**config.mk**
```make
export PLATFORM = ihp-sg13g2
export DESIGN_NAME = hilo_muldiv_unit_flat
export DESIGN_NICKNAME = d
export VERILOG_FILES = /design/src/rtl/hilo_pkg.sv /design/src/rtl/hilo_muldiv_unit_if.sv /design/src/rtl/hilo_iter_core.sv /design/src/rtl/hilo_muldiv_unit.sv /design/src/flat_wrapper.sv
export SDC_FILE = /design/constraint.sdc
export NUM_CORES = 1
export LEC_CHECK = 0
export BUFFER_PORTS_ARGS = -buffer_cell sg13g2_buf_2
export CAP_MARGIN = 15
export CORE_MARGIN = 20
export CORE_UTILIZATION = 45
export CTS_BUF_LIST = sg13g2_buf_4
export DETAILED_ROUTE_END_ITERATION = 16
export PLACE_DENSITY = 0.61
export SLEW_MARGIN = 20
export SYNTH_ARGS = -nofsm -noshare
export SYNTH_HDL_FRONTEND = slang
export SYNTH_SLANG_ARGS = --single-unit
```
**constraint.sdc**
```tcl
create_clock -name clk -period 4.05 [get_ports clk]
set_clock_uncertainty 0.15 [all_clocks]
set_input_delay 0.81 -clock clk [delete_from_list [all_inputs] [get_ports clk]]
set_output_delay 0.81 -clock clk [all_outputs]
set_load 0.1 [all_outputs]
```
**src/rtl/hilo_pkg.sv**
```systemverilog
// -----------------------------------------------------------------------------
// hilo_pkg
// Shared types for the HI/LO multiply/divide unit.
//   hilo_op_e    : op_code encoding seen on the request bus
//   hilo_state_e : control FSM states (IDLE / MUL / DIV / FIX)
//   hilo_cnt_w() : width of the iteration counter for a given operand width
// -----------------------------------------------------------------------------
package hilo_pkg;

    typedef enum logic [2:0] {
        OP_MULT  = 3'd0,
        OP_MULTU = 3'd1,
        OP_DIV   = 3'd2,
        OP_DIVU  = 3'd3,
        OP_MTHI  = 3'd4,
        OP_MTLO  = 3'd5,
        OP_MADD  = 3'd6,
        OP_MSUB  = 3'd7
    } hilo_op_e;

    typedef enum logic [1:0] {
        ST_IDLE = 2'd0,
        ST_MUL  = 2'd1,
        ST_DIV  = 2'd2,
        ST_FIX  = 2'd3
    } hilo_state_e;

    localparam int HILO_DW_DEFAULT = 32;
    localparam int HILO_CNT_W      = $clog2(HILO_DW_DEFAULT + 1);

    // Iteration counter width for an arbitrary operand width.
    function automatic int hilo_cnt_w(input int dw);
        return $clog2(dw + 1);
    endfunction

endpackage

```
**src/rtl/hilo_muldiv_unit_if.sv**
```systemverilog
// -----------------------------------------------------------------------------
// hilo_muldiv_unit_if
// Request/response bundle between the execute stage (master) and the HI/LO
// multiply/divide unit (slave).
//   op_valid/op_ready          : request handshake, accept when both high
//   op_code, operand_a/b       : request payload, sampled at the accept edge
//   busy, done, div_by_zero    : status (done/div_by_zero are 1-cycle pulses)
//   out_hi, out_lo             : current HI / LO contents
// -----------------------------------------------------------------------------
interface hilo_muldiv_unit_if #(
    parameter int DATA_WIDTH = 32
);
    logic                  op_valid;
    logic                  op_ready;
    logic [2:0]            op_code;
    logic [DATA_WIDTH-1:0] operand_a;
    logic [DATA_WIDTH-1:0] operand_b;
    logic                  busy;
    logic                  done;
    logic                  div_by_zero;
    logic [DATA_WIDTH-1:0] out_hi;
    logic [DATA_WIDTH-1:0] out_lo;

    modport master (
        output op_valid, op_code, operand_a, operand_b,
        input  op_ready, busy, done, div_by_zero, out_hi, out_lo
    );

    modport slave (
        input  op_valid, op_code, operand_a, operand_b,
        output op_ready, busy, done, div_by_zero, out_hi, out_lo
    );
endinterface

```
**src/rtl/hilo_iter_core.sv**
```systemverilog
// -----------------------------------------------------------------------------
// hilo_iter_core
// Shared iterative datapath: one shift register pair (r/q) plus a single
// adder/subtractor, used for unsigned shift-add multiply (mode_i=0) and
// unsigned restoring division (mode_i=1). One bit per step_i cycle.
// Ports:
//   clk, reset   : clock, asynchronous active-low reset
//   load_i       : load a_i into q (multiplier/dividend), b_i into operand
//                  register (multiplicand/divisor), clear r
//   step_i       : perform one iteration
//   mode_i       : 0 multiply, 1 divide
//   hi_o, lo_o   : multiply -> {hi,lo} product; divide -> hi remainder,
//                  lo quotient
// -----------------------------------------------------------------------------
module hilo_iter_core #(
    parameter int DATA_WIDTH = 32
) (
    input  logic                  clk,
    input  logic                  reset,
    input  logic                  load_i,
    input  logic                  step_i,
    input  logic                  mode_i,
    input  logic [DATA_WIDTH-1:0] a_i,
    input  logic [DATA_WIDTH-1:0] b_i,
    output logic [DATA_WIDTH-1:0] hi_o,
    output logic [DATA_WIDTH-1:0] lo_o
);
    localparam int DW = DATA_WIDTH;

    logic [DW-1:0] r_q, r_d;
    logic [DW-1:0] q_q, q_d;
    logic [DW-1:0] opd_q, opd_d;

    logic [DW:0]   x;
    logic [DW:0]   y;
    logic          cin;
    logic [DW+1:0] sum;

    // Shared adder. Divide computes x - divisor as x + ~divisor + 1, so the
    // carry out (sum[DW+1]) is the "no borrow" quotient bit.
    always_comb begin
        x   = {1'b0, r_q};
        y   = '0;
        cin = 1'b0;
        if (mode_i) begin
            x   = {r_q, q_q[DW-1]};
            y   = ~{1'b0, opd_q};
            cin = 1'b1;
        end else if (q_q[0]) begin
            y   = {1'b0, opd_q};
        end
        sum = {1'b0, x} + {1'b0, y} + {{(DW+1){1'b0}}, cin};
    end

    always_comb begin
        r_d   = r_q;
        q_d   = q_q;
        opd_d = opd_q;
        if (load_i) begin
            r_d   = '0;
            q_d   = a_i;
            opd_d = b_i;
        end else if (step_i) begin
            if (mode_i) begin
                // Remainder stays below the divisor, so DW bits suffice.
                if (sum[DW+1]) begin
                    r_d = sum[DW-1:0];
                    q_d = {q_q[DW-2:0], 1'b1};
                end else begin
                    r_d = x[DW-1:0];
                    q_d = {q_q[DW-2:0], 1'b0};
                end
            end else begin
                // Shift {carry, acc, multiplier} right by one.
                r_d = sum[DW:1];
                q_d = {sum[0], q_q[DW-1:1]};
            end
        end
    end

    always_ff @(posedge clk or negedge reset) begin
        if (!reset) begin
            r_q   <= '0;
            q_q   <= '0;
            opd_q <= '0;
        end else begin
            r_q   <= r_d;
            q_q   <= q_d;
            opd_q <= opd_d;
        end
    end

    assign hi_o = r_q;
    assign lo_o = q_q;

endmodule

```
**src/rtl/hilo_muldiv_unit.sv**
```systemverilog
// -----------------------------------------------------------------------------
// hilo_muldiv_unit
// HI/LO register pair with an iterative multiply/divide engine, MTHI/MTLO
// writes and a valid/ready handshake. Owns the control FSM, sign fix-up and
// HI/LO commit; the bit-serial datapath lives in hilo_iter_core.
// Ports:
//   clk    : clock, rising edge
//   reset  : asynchronous active-low reset
//   bus    : hilo_muldiv_unit_if.slave (request, status, out_hi/out_lo)
// Build option:
//   HILO_MADD_EN : when defined, op_codes 6/7 are signed multiply-accumulate
//                  / multiply-subtract into {HI,LO}; otherwise they are
//                  single-cycle no-ops that just pulse done.
// Latency: accept at E0, commit at E(DATA_WIDTH+1), done high the cycle after.
// -----------------------------------------------------------------------------
module hilo_muldiv_unit
    import hilo_pkg::*;
#(
    parameter int                    DATA_WIDTH = 32,
    parameter logic [DATA_WIDTH-1:0] HI_RESET   = '0,
    parameter logic [DATA_WIDTH-1:0] LO_RESET   = '0
) (
    input  logic                clk,
    input  logic                reset,
    hilo_muldiv_unit_if.slave   bus
);
    localparam int DW    = DATA_WIDTH;
    localparam int CNT_W = hilo_cnt_w(DATA_WIDTH);
    localparam logic [CNT_W-1:0] LAST = CNT_W'(DATA_WIDTH - 1);

    hilo_state_e       state_q, state_d;
    hilo_op_e          op_q, op_d, op_in;
    logic [CNT_W-1:0]  cnt_q, cnt_d;
    logic              neg_res_q, neg_res_d;
    logic              neg_rem_q, neg_rem_d;
    logic [DW-1:0]     hi_q, hi_d, lo_q, lo_d;
    logic              done_q, done_d, dbz_q, dbz_d;

    logic              ready, accept, is_signed;
    logic              core_load, core_step, core_mode;
    logic [DW-1:0]     core_a, core_b, core_hi, core_lo;
    logic [2*DW-1:0]   prod;

    // Magnitude in DW+1 bits so that |MIN| is representable; the result
    // always fits in DW unsigned bits.
    function automatic logic [DW-1:0] mag(input logic [DW-1:0] v, input logic sgn);
        logic signed [DW:0] ext;
        ext = $signed({v[DW-1] & sgn, v});
        if (sgn && v[DW-1]) ext = -ext;
        return ext[DW-1:0];
    endfunction

    assign op_in     = hilo_op_e'(bus.op_code);
    assign accept    = bus.op_valid && ready;
    assign is_signed = op_in inside {OP_MULT, OP_DIV, OP_MADD, OP_MSUB};
    assign core_a    = mag(bus.operand_a, is_signed);
    assign core_b    = mag(bus.operand_b, is_signed);

    // FSM: state register
    always_ff @(posedge clk or negedge reset) begin
        if (!reset) state_q <= ST_IDLE;
        else        state_q <= state_d;
    end

    // FSM: next state
    always_comb begin
        state_d = state_q;
        case (state_q)
            ST_IDLE: begin
                if (accept) begin
                    case (op_in)
                        OP_MULT, OP_MULTU: state_d = ST_MUL;
                        OP_DIV, OP_DIVU: begin
                            if (bus.operand_b != '0) state_d = ST_DIV;
                        end
`ifdef HILO_MADD_EN
                        OP_MADD, OP_MSUB:  state_d = ST_MUL;
`endif
                        default:           state_d = ST_IDLE;
                    endcase
                end
            end
            ST_MUL, ST_DIV: if (cnt_q == LAST) state_d = ST_FIX;
            ST_FIX:         state_d = ST_IDLE;
            default:        state_d = ST_IDLE;
        endcase
    end

    // FSM: outputs
    always_comb begin
        ready     = (state_q == ST_IDLE);
        core_step = (state_q == ST_MUL) || (state_q == ST_DIV);
        core_mode = (state_q == ST_DIV);
        core_load = (state_q == ST_IDLE) && (state_d != ST_IDLE);
    end

    // Request capture, iteration count and sign fix-up / commit.
    always_comb begin
        hi_d      = hi_q;
        lo_d      = lo_q;
        op_d      = op_q;
        cnt_d     = cnt_q;
        neg_res_d = neg_res_q;
        neg_rem_d = neg_rem_q;
        done_d    = 1'b0;
        dbz_d     = 1'b0;
        prod      = {core_hi, core_lo};
        if (neg_res_q) prod = -prod;

        case (state_q)
            ST_IDLE: begin
                if (accept) begin
                    op_d      = op_in;
                    cnt_d     = '0;
                    neg_res_d = is_signed & (bus.operand_a[DW-1] ^ bus.operand_b[DW-1]);
                    neg_rem_d = is_signed & bus.operand_a[DW-1];
                    case (op_in)
                        OP_MTHI: hi_d = bus.operand_a;
                        OP_MTLO: lo_d = bus.operand_a;
                        OP_DIV, OP_DIVU: begin
                            if (bus.operand_b == '0) begin
                                done_d = 1'b1;
                                dbz_d  = 1'b1;
                            end
                        end
`ifndef HILO_MADD_EN
                        OP_MADD, OP_MSUB: done_d = 1'b1;
`endif
                        default: ;
                    endcase
                end
            end
            ST_MUL, ST_DIV: cnt_d = cnt_q + CNT_W'(1);
            ST_FIX: begin
                done_d = 1'b1;
                case (op_q)
                    OP_DIV, OP_DIVU: begin
                        lo_d = neg_res_q ? -core_lo : core_lo;
                        hi_d = neg_rem_q ? -core_hi : core_hi;
                    end
`ifdef HILO_MADD_EN
                    OP_MADD: {hi_d, lo_d} = {hi_q, lo_q} + prod;
                    OP_MSUB: {hi_d, lo_d} = {hi_q, lo_q} - prod;
`endif
                    default: {hi_d, lo_d} = prod;
                endcase
            end
            default: ;
        endcase
    end

    always_ff @(posedge clk or negedge reset) begin
        if (!reset) begin
            hi_q      <= HI_RESET;
            lo_q      <= LO_RESET;
            op_q      <= OP_MULT;
            cnt_q     <= '0;
            neg_res_q <= 1'b0;
            neg_rem_q <= 1'b0;
            done_q    <= 1'b0;
            dbz_q     <= 1'b0;
        end else begin
            hi_q      <= hi_d;
            lo_q      <= lo_d;
            op_q      <= op_d;
            cnt_q     <= cnt_d;
            neg_res_q <= neg_res_d;
            neg_rem_q <= neg_rem_d;
            done_q    <= done_d;
            dbz_q     <= dbz_d;
        end
    end

    hilo_iter_core #(
        .DATA_WIDTH (DATA_WIDTH)
    ) u_core (
        .clk    (clk),
        .reset  (reset),
        .load_i (core_load),
        .step_i (core_step),
        .mode_i (core_mode),
        .a_i    (core_a),
        .b_i    (core_b),
        .hi_o   (core_hi),
        .lo_o   (core_lo)
    );

    assign bus.op_ready    = ready;
    assign bus.busy        = !ready;
    assign bus.done        = done_q;
    assign bus.div_by_zero = dbz_q;
    assign bus.out_hi      = hi_q;
    assign bus.out_lo      = lo_q;

endmodule

```
**src/flat_wrapper.sv**
```systemverilog
// flat-port wrapper written by rule: the top's interface ports become plain ports
module hilo_muldiv_unit_flat import hilo_pkg::*;
#(
    parameter int                    DATA_WIDTH = 32,
    parameter logic [DATA_WIDTH-1:0] HI_RESET   = '0,
    parameter logic [DATA_WIDTH-1:0] LO_RESET   = '0
)
  (clk, reset, bus_op_valid, bus_op_code, bus_operand_a, bus_operand_b, bus_op_ready, bus_busy, bus_done, bus_div_by_zero, bus_out_hi, bus_out_lo);
  hilo_muldiv_unit_if #(.DATA_WIDTH(DATA_WIDTH)) bus_i ();
  input  logic clk;
  input  logic reset;
  input wire logic [$bits(bus_i.op_valid)-1:0] bus_op_valid;
  input wire logic [$bits(bus_i.op_code)-1:0] bus_op_code;
  input wire logic [$bits(bus_i.operand_a)-1:0] bus_operand_a;
  input wire logic [$bits(bus_i.operand_b)-1:0] bus_operand_b;
  output wire logic [$bits(bus_i.op_ready)-1:0] bus_op_ready;
  output wire logic [$bits(bus_i.busy)-1:0] bus_busy;
  output wire logic [$bits(bus_i.done)-1:0] bus_done;
  output wire logic [$bits(bus_i.div_by_zero)-1:0] bus_div_by_zero;
  output wire logic [$bits(bus_i.out_hi)-1:0] bus_out_hi;
  output wire logic [$bits(bus_i.out_lo)-1:0] bus_out_lo;
  assign bus_i.op_valid = bus_op_valid;
  assign bus_i.op_code = bus_op_code;
  assign bus_i.operand_a = bus_operand_a;
  assign bus_i.operand_b = bus_operand_b;
  assign bus_op_ready = bus_i.op_ready;
  assign bus_busy = bus_i.busy;
  assign bus_done = bus_i.done;
  assign bus_div_by_zero = bus_i.div_by_zero;
  assign bus_out_hi = bus_i.out_hi;
  assign bus_out_lo = bus_i.out_lo;
  hilo_muldiv_unit #(.DATA_WIDTH(DATA_WIDTH), .HI_RESET(HI_RESET), .LO_RESET(LO_RESET)) u_core (.clk(clk), .reset(reset), .bus(bus_i));
endmodule
```
==> impl_metrics.py, run 1 <==
metrics = {
    "run_status": {
        "status": "complete, but fails checks",
        "violations": "max-fanout violations",
    },
    "pwr": {
        "powerDensity_nw_per_um2": 383,
        "cellLeakagePower_nw": 2130,
        "vdd_ir_drop_max_mv": 10.0,
    },
    "synth": {
        "synthesis.area_um2": 28000,
        "synth.area.top_cells": "dfrbpq_1 (30%), o21ai_1 (8.6%), xnor2_1 (6.6%), nand2_1 (6.6%), buf_1 (4.8%)",
        "synth_area_leader_cell": "dfrbpq_1",
        "synth_seq_area_share": 0.304,
        "post-synth-top-count-cell": "o21ai_1",
        "syn_avg_cell_area_um2": 13.1,
        "syn_inst": 2131,
        "syn_nets": 2201,
        "ys.warnings.count": 1,
        "synth.top_cell.area_share": 0.304,
        "synth_commonest_cells": "o21ai_1 (267), nand2_1 (253), buf_1 (186)",
        "synthDistinctLibCells": 38,
        "yosys_register_bits": 174,
        "yosys_most_used_dff": "dfrbpq_1",
    },
    "critical_path": {
        "cp_slowest_cell": "nor4_2",
        "required_ns": 4.19,
        "worstReg2RegStart": "u_core.state_q[1]",
        "critPathCaptureType": "flip-flop",
        "cp_common_cell": "buf_1",
        "slowest_delay_ns": 0.25,
        "critical_path.startpoint": "u_core.state_q[1]",
        "start_kind": "flip-flop",
        "path_class": "flip-flop to flip-flop",
        "critPathArrivalTime_ns": 3.38,
        "crit_path_max_fanout": 8,
        "crit_chain": "nor2b_2 -> buf_1 -> buf_1 -> buf_1 -> nand3_1 -> nand2_2 -> nand4_1 -> nor4_2 -> nand3b_1 -> o21ai_1 -> o21ai_1 -> a21oi_2 -> buf_1 -> buf_1 -> nand3_1 -> nand3_1",
    },
    "finish": {
        "fin_area_um2": 28800,
        "area_growth_pct": 2.65,
        "antenna_cells": 0,
        "fillCellCount": 3834,
        "num-nets-final": 2307,
        "drive_gt1_frac": 0.0960,
    },
    "drt": {
        "drtAntennaViolNets": 0,
        "drt_iter0_drc": 963,
        "vias": 15228,
        "drc": 0,
        "routed_via_density": 6.77,
        "wirelength_mm": 68.1,
        "avgRoutedWirePerCell_um": 30.3,
        "firstDrtPassIters": 5,
    },
    "min_path": {
        "worstHoldPathType": "flip-flop to flip-flop",
        "worstHoldStart": "u_core.u_core.opd_q[8]",
    },
    "place": {
        "dpl_cell_area_um2": 28000,
        "place_ws_ns": 0.506,
        "globalplace.congestion": 0.512,
        "port_buffers": 137,
        "hpwl_mm": 55.0,
    },
    "cts": {
        "clkLatencyLatePin_ns": 0.42,
        "cts_buffer_depth": 3,
        "cts_hold_buf": 0,
        "clockRootBuffer": "buf_4",
        "postCtsSetupBuffers": 0,
        "cts_resized": 0,
        "cts_inserted_buffers": 49,
        "numClockSinks": 174,
        "cts_tree": "done",
        "clk_pin_slew_ns": 0.05,
        "h-tree-depth": 5,
    },
    "floorplanning": {
        "initial_core_util": 0.458,
        "rows": 65,
        "fp.dieW_um": 290,
        "die_area_um2": 83800,
        "die_height_um": 290,
        "core_um2": 61200,
        "n_tap_cell": 0,
        "io_pins": 138,
    },
    "sta": {
        "finalSetupTns_ns": 0,
        "drv_fanout": 1,
        "drv_slew": 0,
        "fin_crit_ns": 3.25,
        "worstMarginPinSlew_ns": 0.539,
        "relSlewSlack": 0.785,
        "fin_ws_ns": 0.805,
        "finalHoldViolCount": 0,
        "post-route-period-util": 0.801,
        "rsz0062_at_grt": "no",
        "setup_violations": 0,
        "max_freq_mhz": 308,
    },
    "grt": {
        "grt_max_degree": 17,
        "track_usage": 0.104,
        "grt_antenna_before_repair": 0,
        "overflow": 0,
        "grt_pass1_vias": 14754,
        "grt_pass1_wl_mm": 104,
    },
    "job": {
        "drv_cap": 0,
    },
}
[per-stage QoR]
step	hold WS [ns]	instances	util	total power, mW
4_1_cts	0.145	2249	0.470	11.0
5_1_grt	0.163	2249	0.470	11.7
3_3_place_gp	0.120	2186	0.457	9.96
6_report	0.143	2249	0.470	11.0
2_1_floorplan	0.113	2131	-	8.90
3_5_place_dp	0.132	2186	0.457	10.0
[worst paths after layout]
path / to / slack, ns / depth (start not counted)
min in group asynchronous: u_core.u_core.opd_q[27] / 0.55 / 1
max in group asynchronous: u_core.bus.out_lo[15] / 2.20 / 5
worst min-delay path: u_core.u_core.opd_q[8] / 0.14 / 2
worst max-delay path: u_core.u_core.hi_o[11] / 0.80 / 16
worst min register to register: u_core.u_core.opd_q[8] / 0.14 / 2
worst max register to register: u_core.u_core.hi_o[11] / 0.80 / 16
[flip-flops by register name, indices dropped and copies added (netlist names)]
name,cells
u_core.bus.div_by_zero,1
u_core.bus.done,1
u_core.cnt_q,6
u_core.state_q,2
u_core.u_core.opd_q,32
u_core.op_q,2
u_core.neg_res_q,1
u_core.u_core.lo_o,32
u_core.u_core.hi_o,32
u_core.bus.out_hi,32
u_core.bus.out_lo,32
u_core.neg_rem_q,1
[layout make-up]
cell class | instances | area, um^2 | share of cell area
clock inverters | 14 | 76.2 | 0.00265
repair buffers | 355 | 2850 | 0.0992
inverters | 83 | 454 | 0.0158
flip-flops and latches | 174 | 8520 | 0.296
multi-input cells | 1574 | 16100 | 0.561
clock buffers | 49 | 711 | 0.0247
[kinds of logic after synthesis]
kind of cell	Yosys count	share of synthesized area
AOI/OAI and AO/OA	553	0.199
xor gates and xnor gates	185	0.0958
buffers and inverters	383	0.120
DFF	174	0.304
muxes	65	0.0421
and+or+nand+nor	771	0.240
[power by group]
group | switching (mW) | total [mW] | internal (mW)
logic | 3.99 | 6.00 | 2.01
clock network | 0.477 | 0.933 | 0.454
registers | 0.577 | 4.08 | 3.51
total | 5.05 | 11.0 | 5.97
[worst max-delay path, delay by kind of cell (launching register included)]
| kind | cells | cell delay [ns] |
|---|---|---|
| buffers and inverters | 5 | 1.01 |
| DFF | 1 | 0.21 |
| and+or+nand+nor | 8 | 1.30 |
| AOI/OAI and AO/OA | 3 | 0.45 |
[cell usage in the layout, fill, tap and decap left out, drive strengths merged]
cell type / instances
nand3: 115
nand2b: 59
nand2: 259
and2: 40
xor2: 57
a221oi: 60
nor2b: 21
nor3: 34
and4: 5
nor4: 26
inv: 97
or3: 9
buf: 404
or4: 8
a21o: 34
o21ai: 267
xnor2: 128
a21oi: 143
nor2: 126
or2: 24
mux2: 65
dfrbpq: 174
nand3b: 15
a22oi: 49
nand4: 21
and3: 9
[metal layers]
layer | vias up | track usage | wire, um
Metal4 | 21 | 0.00138 | 3270
Metal2 | 7099 | 0.252 | 33400
Metal3 | 554 | 0.172 | 31300
Metal1 | 7554 | - | -
Metal5 | - | 0.000406 | 181
(Power assumes the default switching activity.)
==> run 2: changes to the inputs <==
- clock period: 4.05 -> 3.12 ns (I/O delays scaled with it)
==> impl_metrics.py, run 2 (synthesized netlist as in run 1, its figures left out) <==
metrics = {
    "run_status": {
        "status": "complete, but fails checks",
        "violations": "max-fanout violations",
    },
    "pwr": {
        "vdd_ir_drop_max_mv": 10.7,
        "pwr-share-clk": 0.083,
        "intPower_mw": 7.91,
        "p_switching_mw": 6.58,
        "combinationalPowerShare": 0.551,
        "cellLeakagePower_nw": 2110,
        "p_sw_frac": 0.454,
        "powerDensity_nw_per_um2": 495,
        "power_frac_seq": 0.366,
    },
    "finish": {
        "mostFrequentLayoutCells": "o21ai_1 (267), nand2_1 (253), buf_1 (234), dfrbpq_1 (173), buf_2 (156)",
        "drive_gt1_frac": 0.105,
        "fin_cells": 2295,
        "final_util": 0.478,
        "antenna_cells": 0,
        "area_growth_pct": 4.41,
        "fin_area_um2": 29300,
        "layout_commonest_cell": "o21ai_1",
        "num-nets-final": 2353,
    },
    "sta": {
        "worstMarginPinSlew_ns": 0.603,
        "drv_slew": 0,
        "relSlewSlack": 0.759,
        "fin_crit_ns": 2.87,
        "finalHoldViolCount": 0,
        "setup_violations": 0,
        "rsz0062_at_grt": "no",
        "drv_fanout": 1,
        "post-route-period-util": 0.919,
        "finalSetupTns_ns": 0,
        "max_freq_mhz": 349,
    },
    "critical_path": {
        "critPathCaptureType": "flip-flop",
        "path_class": "flip-flop to flip-flop",
        "crit_path_max_fanout": 7,
        "required_ns": 3.25,
        "start_kind": "flip-flop",
        "critPathArrivalTime_ns": 3.00,
    },
    "cts": {
        "clkLatencyLatePin_ns": 0.42,
        "cts_buffer_depth": 3,
        "clockRootBuffer": "buf_4",
        "cts_tree": "done",
        "h-tree-depth": 5,
        "clk_pin_slew_ns": 0.05,
        "postCtsSetupBuffers": 0,
        "numClockSinks": 174,
        "cts_inserted_buffers": 49,
    },
    "grt": {
        "overflow": 0,
        "track_usage": 0.106,
        "grt_antenna_before_repair": 0,
        "grt_max_degree": 17,
        "grt_pass1_wl_mm": 105,
        "grt_pass1_vias": 14951,
    },
    "place": {
        "port_buffers": 137,
        "hpwl_mm": 56.5,
        "dpl_cell_area_um2": 28500,
        "globalplace.congestion": 0.516,
        "place_inst": 2232,
    },
    "floorplanning": {
        "n_tap_cell": 0,
        "initial_core_util": 0.458,
        "die_height_um": 290,
        "fp.dieW_um": 290,
        "io_pins": 138,
        "rows": 65,
        "core_um2": 61200,
        "die_area_um2": 83800,
    },
    "drt": {
        "firstDrtPassIters": 5,
        "drc": 0,
        "drt_iter0_drc": 929,
        "routed_via_density": 6.66,
        "drtAntennaViolNets": 0,
        "vias": 15286,
        "wirelength_mm": 69.1,
        "avgRoutedWirePerCell_um": 30.1,
    },
    "job": {
        "drv_cap": 0,
    },
    "min_path": {
        "worstHoldPathType": "flip-flop to flip-flop",
    },
}
run 2: cell count changes in the layout (fill, tap and decap cells not counted), sizes merged:
cell  change
buf      +46
run 2: repair_timing:
action	in CTS	in global routing
endpoints found under the setup margin	0	14
hold buffers	0	0
gates resized for setup	0	1
run 2: worst paths after layout:
path | start | endpoint | slack, ns | cells after the start
setup / recovery | u_core.state_q[0] | u_core.u_core.hi_o[2] | 0.25 | 16
hold / removal | u_core.u_core.opd_q[8] | u_core.u_core.opd_q[8] | 0.14 | 2
setup reg to reg | u_core.state_q[0] | u_core.u_core.hi_o[2] | 0.25 | 16
hold reg to reg | u_core.u_core.opd_q[8] | u_core.u_core.opd_q[8] | 0.14 | 2
max in group asynchronous | reset | u_core.bus.out_lo[28] | 1.67 | 4
min in group asynchronous | reset | u_core.u_core.opd_q[31] | 0.35 | 1
run 2: critical path, stage by stage (launching register included):
cell and delay (ns):
dfrbpq_1 0.23, nand2b_1 0.29, buf_2 0.19, buf_2 0.13, nor2_1 0.07, a22oi_1 0.12, or2_1 0.14, a221oi_1 0.21
a21oi_1 0.21, buf_2 0.17, nor3_2 0.14, nor4_2 0.08, a21oi_2 0.14, buf_2 0.18, buf_1 0.14, nand3_1 0.10
nand3_1 0.06
run 2: routing by layer:
| metal | up-vias | routed length, um | track usage |
|---|---|---|---|
| Metal1 | 7644 | - | - |
| Metal3 | 541 | 32100 | 0.177 |
| Metal5 | - | 49 | 0 |
| Metal2 | 7095 | 33500 | 0.251 |
| Metal4 | 6 | 3440 | 0.00173 |
run 2: power by group through the flow:
stage	Sequential, mW	Combinational [mW]	Clock, mW
after global routing	5.42	8.69	1.31
final	5.31	7.98	1.20
after detailed placement	5.35	7.92	0
after floorplan	6.15	5.41	0
after global placement	5.32	7.81	0
after CTS	5.31	7.95	1.21
run 2: layout make-up:
type	count	area [um^2]
inverters	83	454
multi-input cells	1574	16100
fillers	3783	32000
flip-flops and latches	174	8530
clock inverters	14	76.2
repair buffers	401	3350
clock buffers	49	711
run 2: per-stage QoR:
step                      power, mW  worst slack [ns]  hold WS, ns
after floorplan                11.6             0.521        0.113
after global placement         13.1             0.216        0.125
after detailed placement       13.3             0.106        0.128
after CTS                      14.5             0.201        0.140
after global routing           15.4           0.00277        0.168
final                          14.5             0.252        0.139
==> run 3: changes to the inputs <==
- CORE_ASPECT_RATIO: unset -> 1.2
==> impl_metrics.py, run 3 (synthesized netlist as in run 1, its figures left out) <==
metrics = {
    "run_status": {
        "status": "complete, but fails checks",
        "violations": "max-fanout violations",
    },
    "grt": {
        "grt_antenna_before_repair": 0,
        "grt_pass1_vias": 14867,
        "grt_max_degree": 17,
        "grt_pass1_wl_mm": 105,
        "track_usage": 0.107,
        "overflow": 0,
    },
    "sta": {
        "rsz0062_at_grt": "no",
        "relSlewSlack": 0.838,
        "worstMarginPinSlew_ns": 0.407,
        "finalSetupTns_ns": 0,
        "drv_fanout": 1,
        "post-route-period-util": 0.912,
        "finalHoldViolCount": 0,
        "fin_crit_ns": 2.85,
        "drv_slew": 0,
        "setup_violations": 0,
        "max_freq_mhz": 351,
    },
    "drt": {
        "wirelength_mm": 69.6,
        "drc": 0,
        "vias": 15347,
        "drt_iter0_drc": 966,
        "routed_via_density": 6.67,
        "drtAntennaViolNets": 0,
        "avgRoutedWirePerCell_um": 30.3,
        "firstDrtPassIters": 5,
    },
    "place": {
        "dpl_cell_area_um2": 28600,
        "hpwl_mm": 57.1,
        "globalplace.congestion": 0.518,
        "port_buffers": 137,
    },
    "finish": {
        "multi_input_area_um2": 16100,
        "fin_area_um2": 29300,
        "antenna_cells": 0,
        "layout_commonest_cell": "o21ai_1",
        "fillCellCount": 3787,
        "drive_gt1_frac": 0.106,
        "seq_area_um2": 8520,
        "area_growth_pct": 4.75,
        "num-nets-final": 2359,
        "mostFrequentLayoutCells": "o21ai_1 (267), nand2_1 (253), buf_1 (234), dfrbpq_1 (174), buf_2 (156)",
    },
    "pwr": {
        "p_switching_mw": 6.61,
        "intPower_mw": 7.95,
        "p_total_mw": 14.6,
        "pwr-share-clk": 0.083,
        "power_frac_seq": 0.364,
        "cellLeakagePower_nw": 2100,
        "combinationalPowerShare": 0.553,
        "powerDensity_nw_per_um2": 496,
        "p_sw_frac": 0.454,
        "vdd_ir_drop_max_mv": 8.02,
    },
    "cts": {
        "postCtsSetupBuffers": 0,
        "cts_tree": "done",
        "cts_hold_buf": 0,
        "cts_resized": 0,
        "clockRootBuffer": "buf_4",
        "h-tree-depth": 5,
        "numClockSinks": 174,
        "clk_pin_slew_ns": 0.05,
        "clkLatencyLatePin_ns": 0.42,
        "cts_inserted_buffers": 49,
        "cts_buffer_depth": 3,
    },
    "floorplanning": {
        "initial_core_util": 0.459,
        "rows": 71,
        "io_pins": 138,
        "die_area_um2": 83900,
        "n_tap_cell": 0,
        "die_height_um": 313,
        "core_um2": 61100,
        "fp.dieW_um": 268,
    },
    "critical_path": {
        "path_class": "flip-flop to flip-flop",
        "critPathArrivalTime_ns": 2.97,
        "required_ns": 3.24,
        "start_kind": "flip-flop",
        "cp_slowest_cell": "nand4_1",
        "crit_path_max_fanout": 5,
        "critPathCaptureType": "flip-flop",
        "crit_chain": "nor4_2 -> nand3_1 -> or3_1 -> nor4_2 -> nand4_1 -> nor3_2 -> a21o_1 -> and2_1 -> a21oi_1 -> xnor2_1 -> o21ai_1",
        "cp_common_cell": "nor4_2",
        "slowest_delay_ns": 0.32,
    },
    "min_path": {
        "worstHoldPathType": "flip-flop to flip-flop",
    },
    "job": {
        "drv_cap": 0,
    },
}
run 3: cell count changes in the layout (fill, tap and decap cells not counted):
cell / before / now
buf_4: 52 / 57
buf_8: 8 / 9
dfrbpq_1: 173 / 174
dfrbpq_2: 1 / 0
run 3: critical path, delay by kind of cell, from the launching register on:
kind,cells,cell delay (ns)
xor+xnor,1,0.17
simple gates,7,1.63
compound gates,3,0.51
flops,1,0.25
run 3: power by group through the flow:
stage | Sequential [mW] | Combinational (mW) | Clock [mW]
after floorplan | 6.15 | 5.41 | 0
after global placement | 5.31 | 7.90 | 0
after detailed placement | 5.33 | 7.98 | 0
after CTS | 5.30 | 8.01 | 1.20
after global routing | 5.41 | 8.75 | 1.31
final | 5.30 | 8.04 | 1.21
run 3: per-stage QoR:
step                      utilization  worst slack, ns  hold WS, ns  instances
after floorplan                     -            0.521        0.113       2131
after global placement          0.468            0.204        0.120       2236
after detailed placement        0.468          0.00477        0.128       2238
after CTS                       0.481            0.275        0.141       2301
after global routing            0.481           0.0366        0.150       2301
final                           0.481            0.273        0.137       2301
run 3: final cells by class:
type / count / area share
multi-input combinational: 1574 / 0.550
sequential: 174 / 0.290
timing repair buffer: 407 / 0.117
clock buffer: 49 / 0.0242
inverter: 83 / 0.0155
clock inverter: 14 / 0.00260
run 3: worst paths after layout:
path                                    startpoint                 endpoint  slack, ns  depth (start not counted)
setup / recovery             u_core.u_core.lo_o[0]    u_core.bus.out_hi[20]       0.27                         11
hold / removal             u_core.u_core.opd_q[17]  u_core.u_core.opd_q[17]       0.14                          2
setup reg to reg             u_core.u_core.lo_o[0]    u_core.bus.out_hi[20]       0.27                         11
hold reg to reg            u_core.u_core.opd_q[17]  u_core.u_core.opd_q[17]       0.14                          2
max in group asynchronous                    reset    u_core.u_core.lo_o[9]       1.64                          4
min in group asynchronous                    reset   u_core.u_core.hi_o[22]       0.38                          1
run 3: metal layers:
| layer | wire [um] | vias to the layer above | GRT usage | share of wire |
|---|---|---|---|---|
| Metal1 | - | 7665 | - | - |
| Metal2 | 34700 | 7122 | 0.265 | 0.50 |
| Metal3 | 30800 | 552 | 0.168 | 0.44 |
| Metal4 | 4150 | 8 | 0.00555 | 0.060 |
| Metal5 | 60 | - | 0 | 0.00086 |
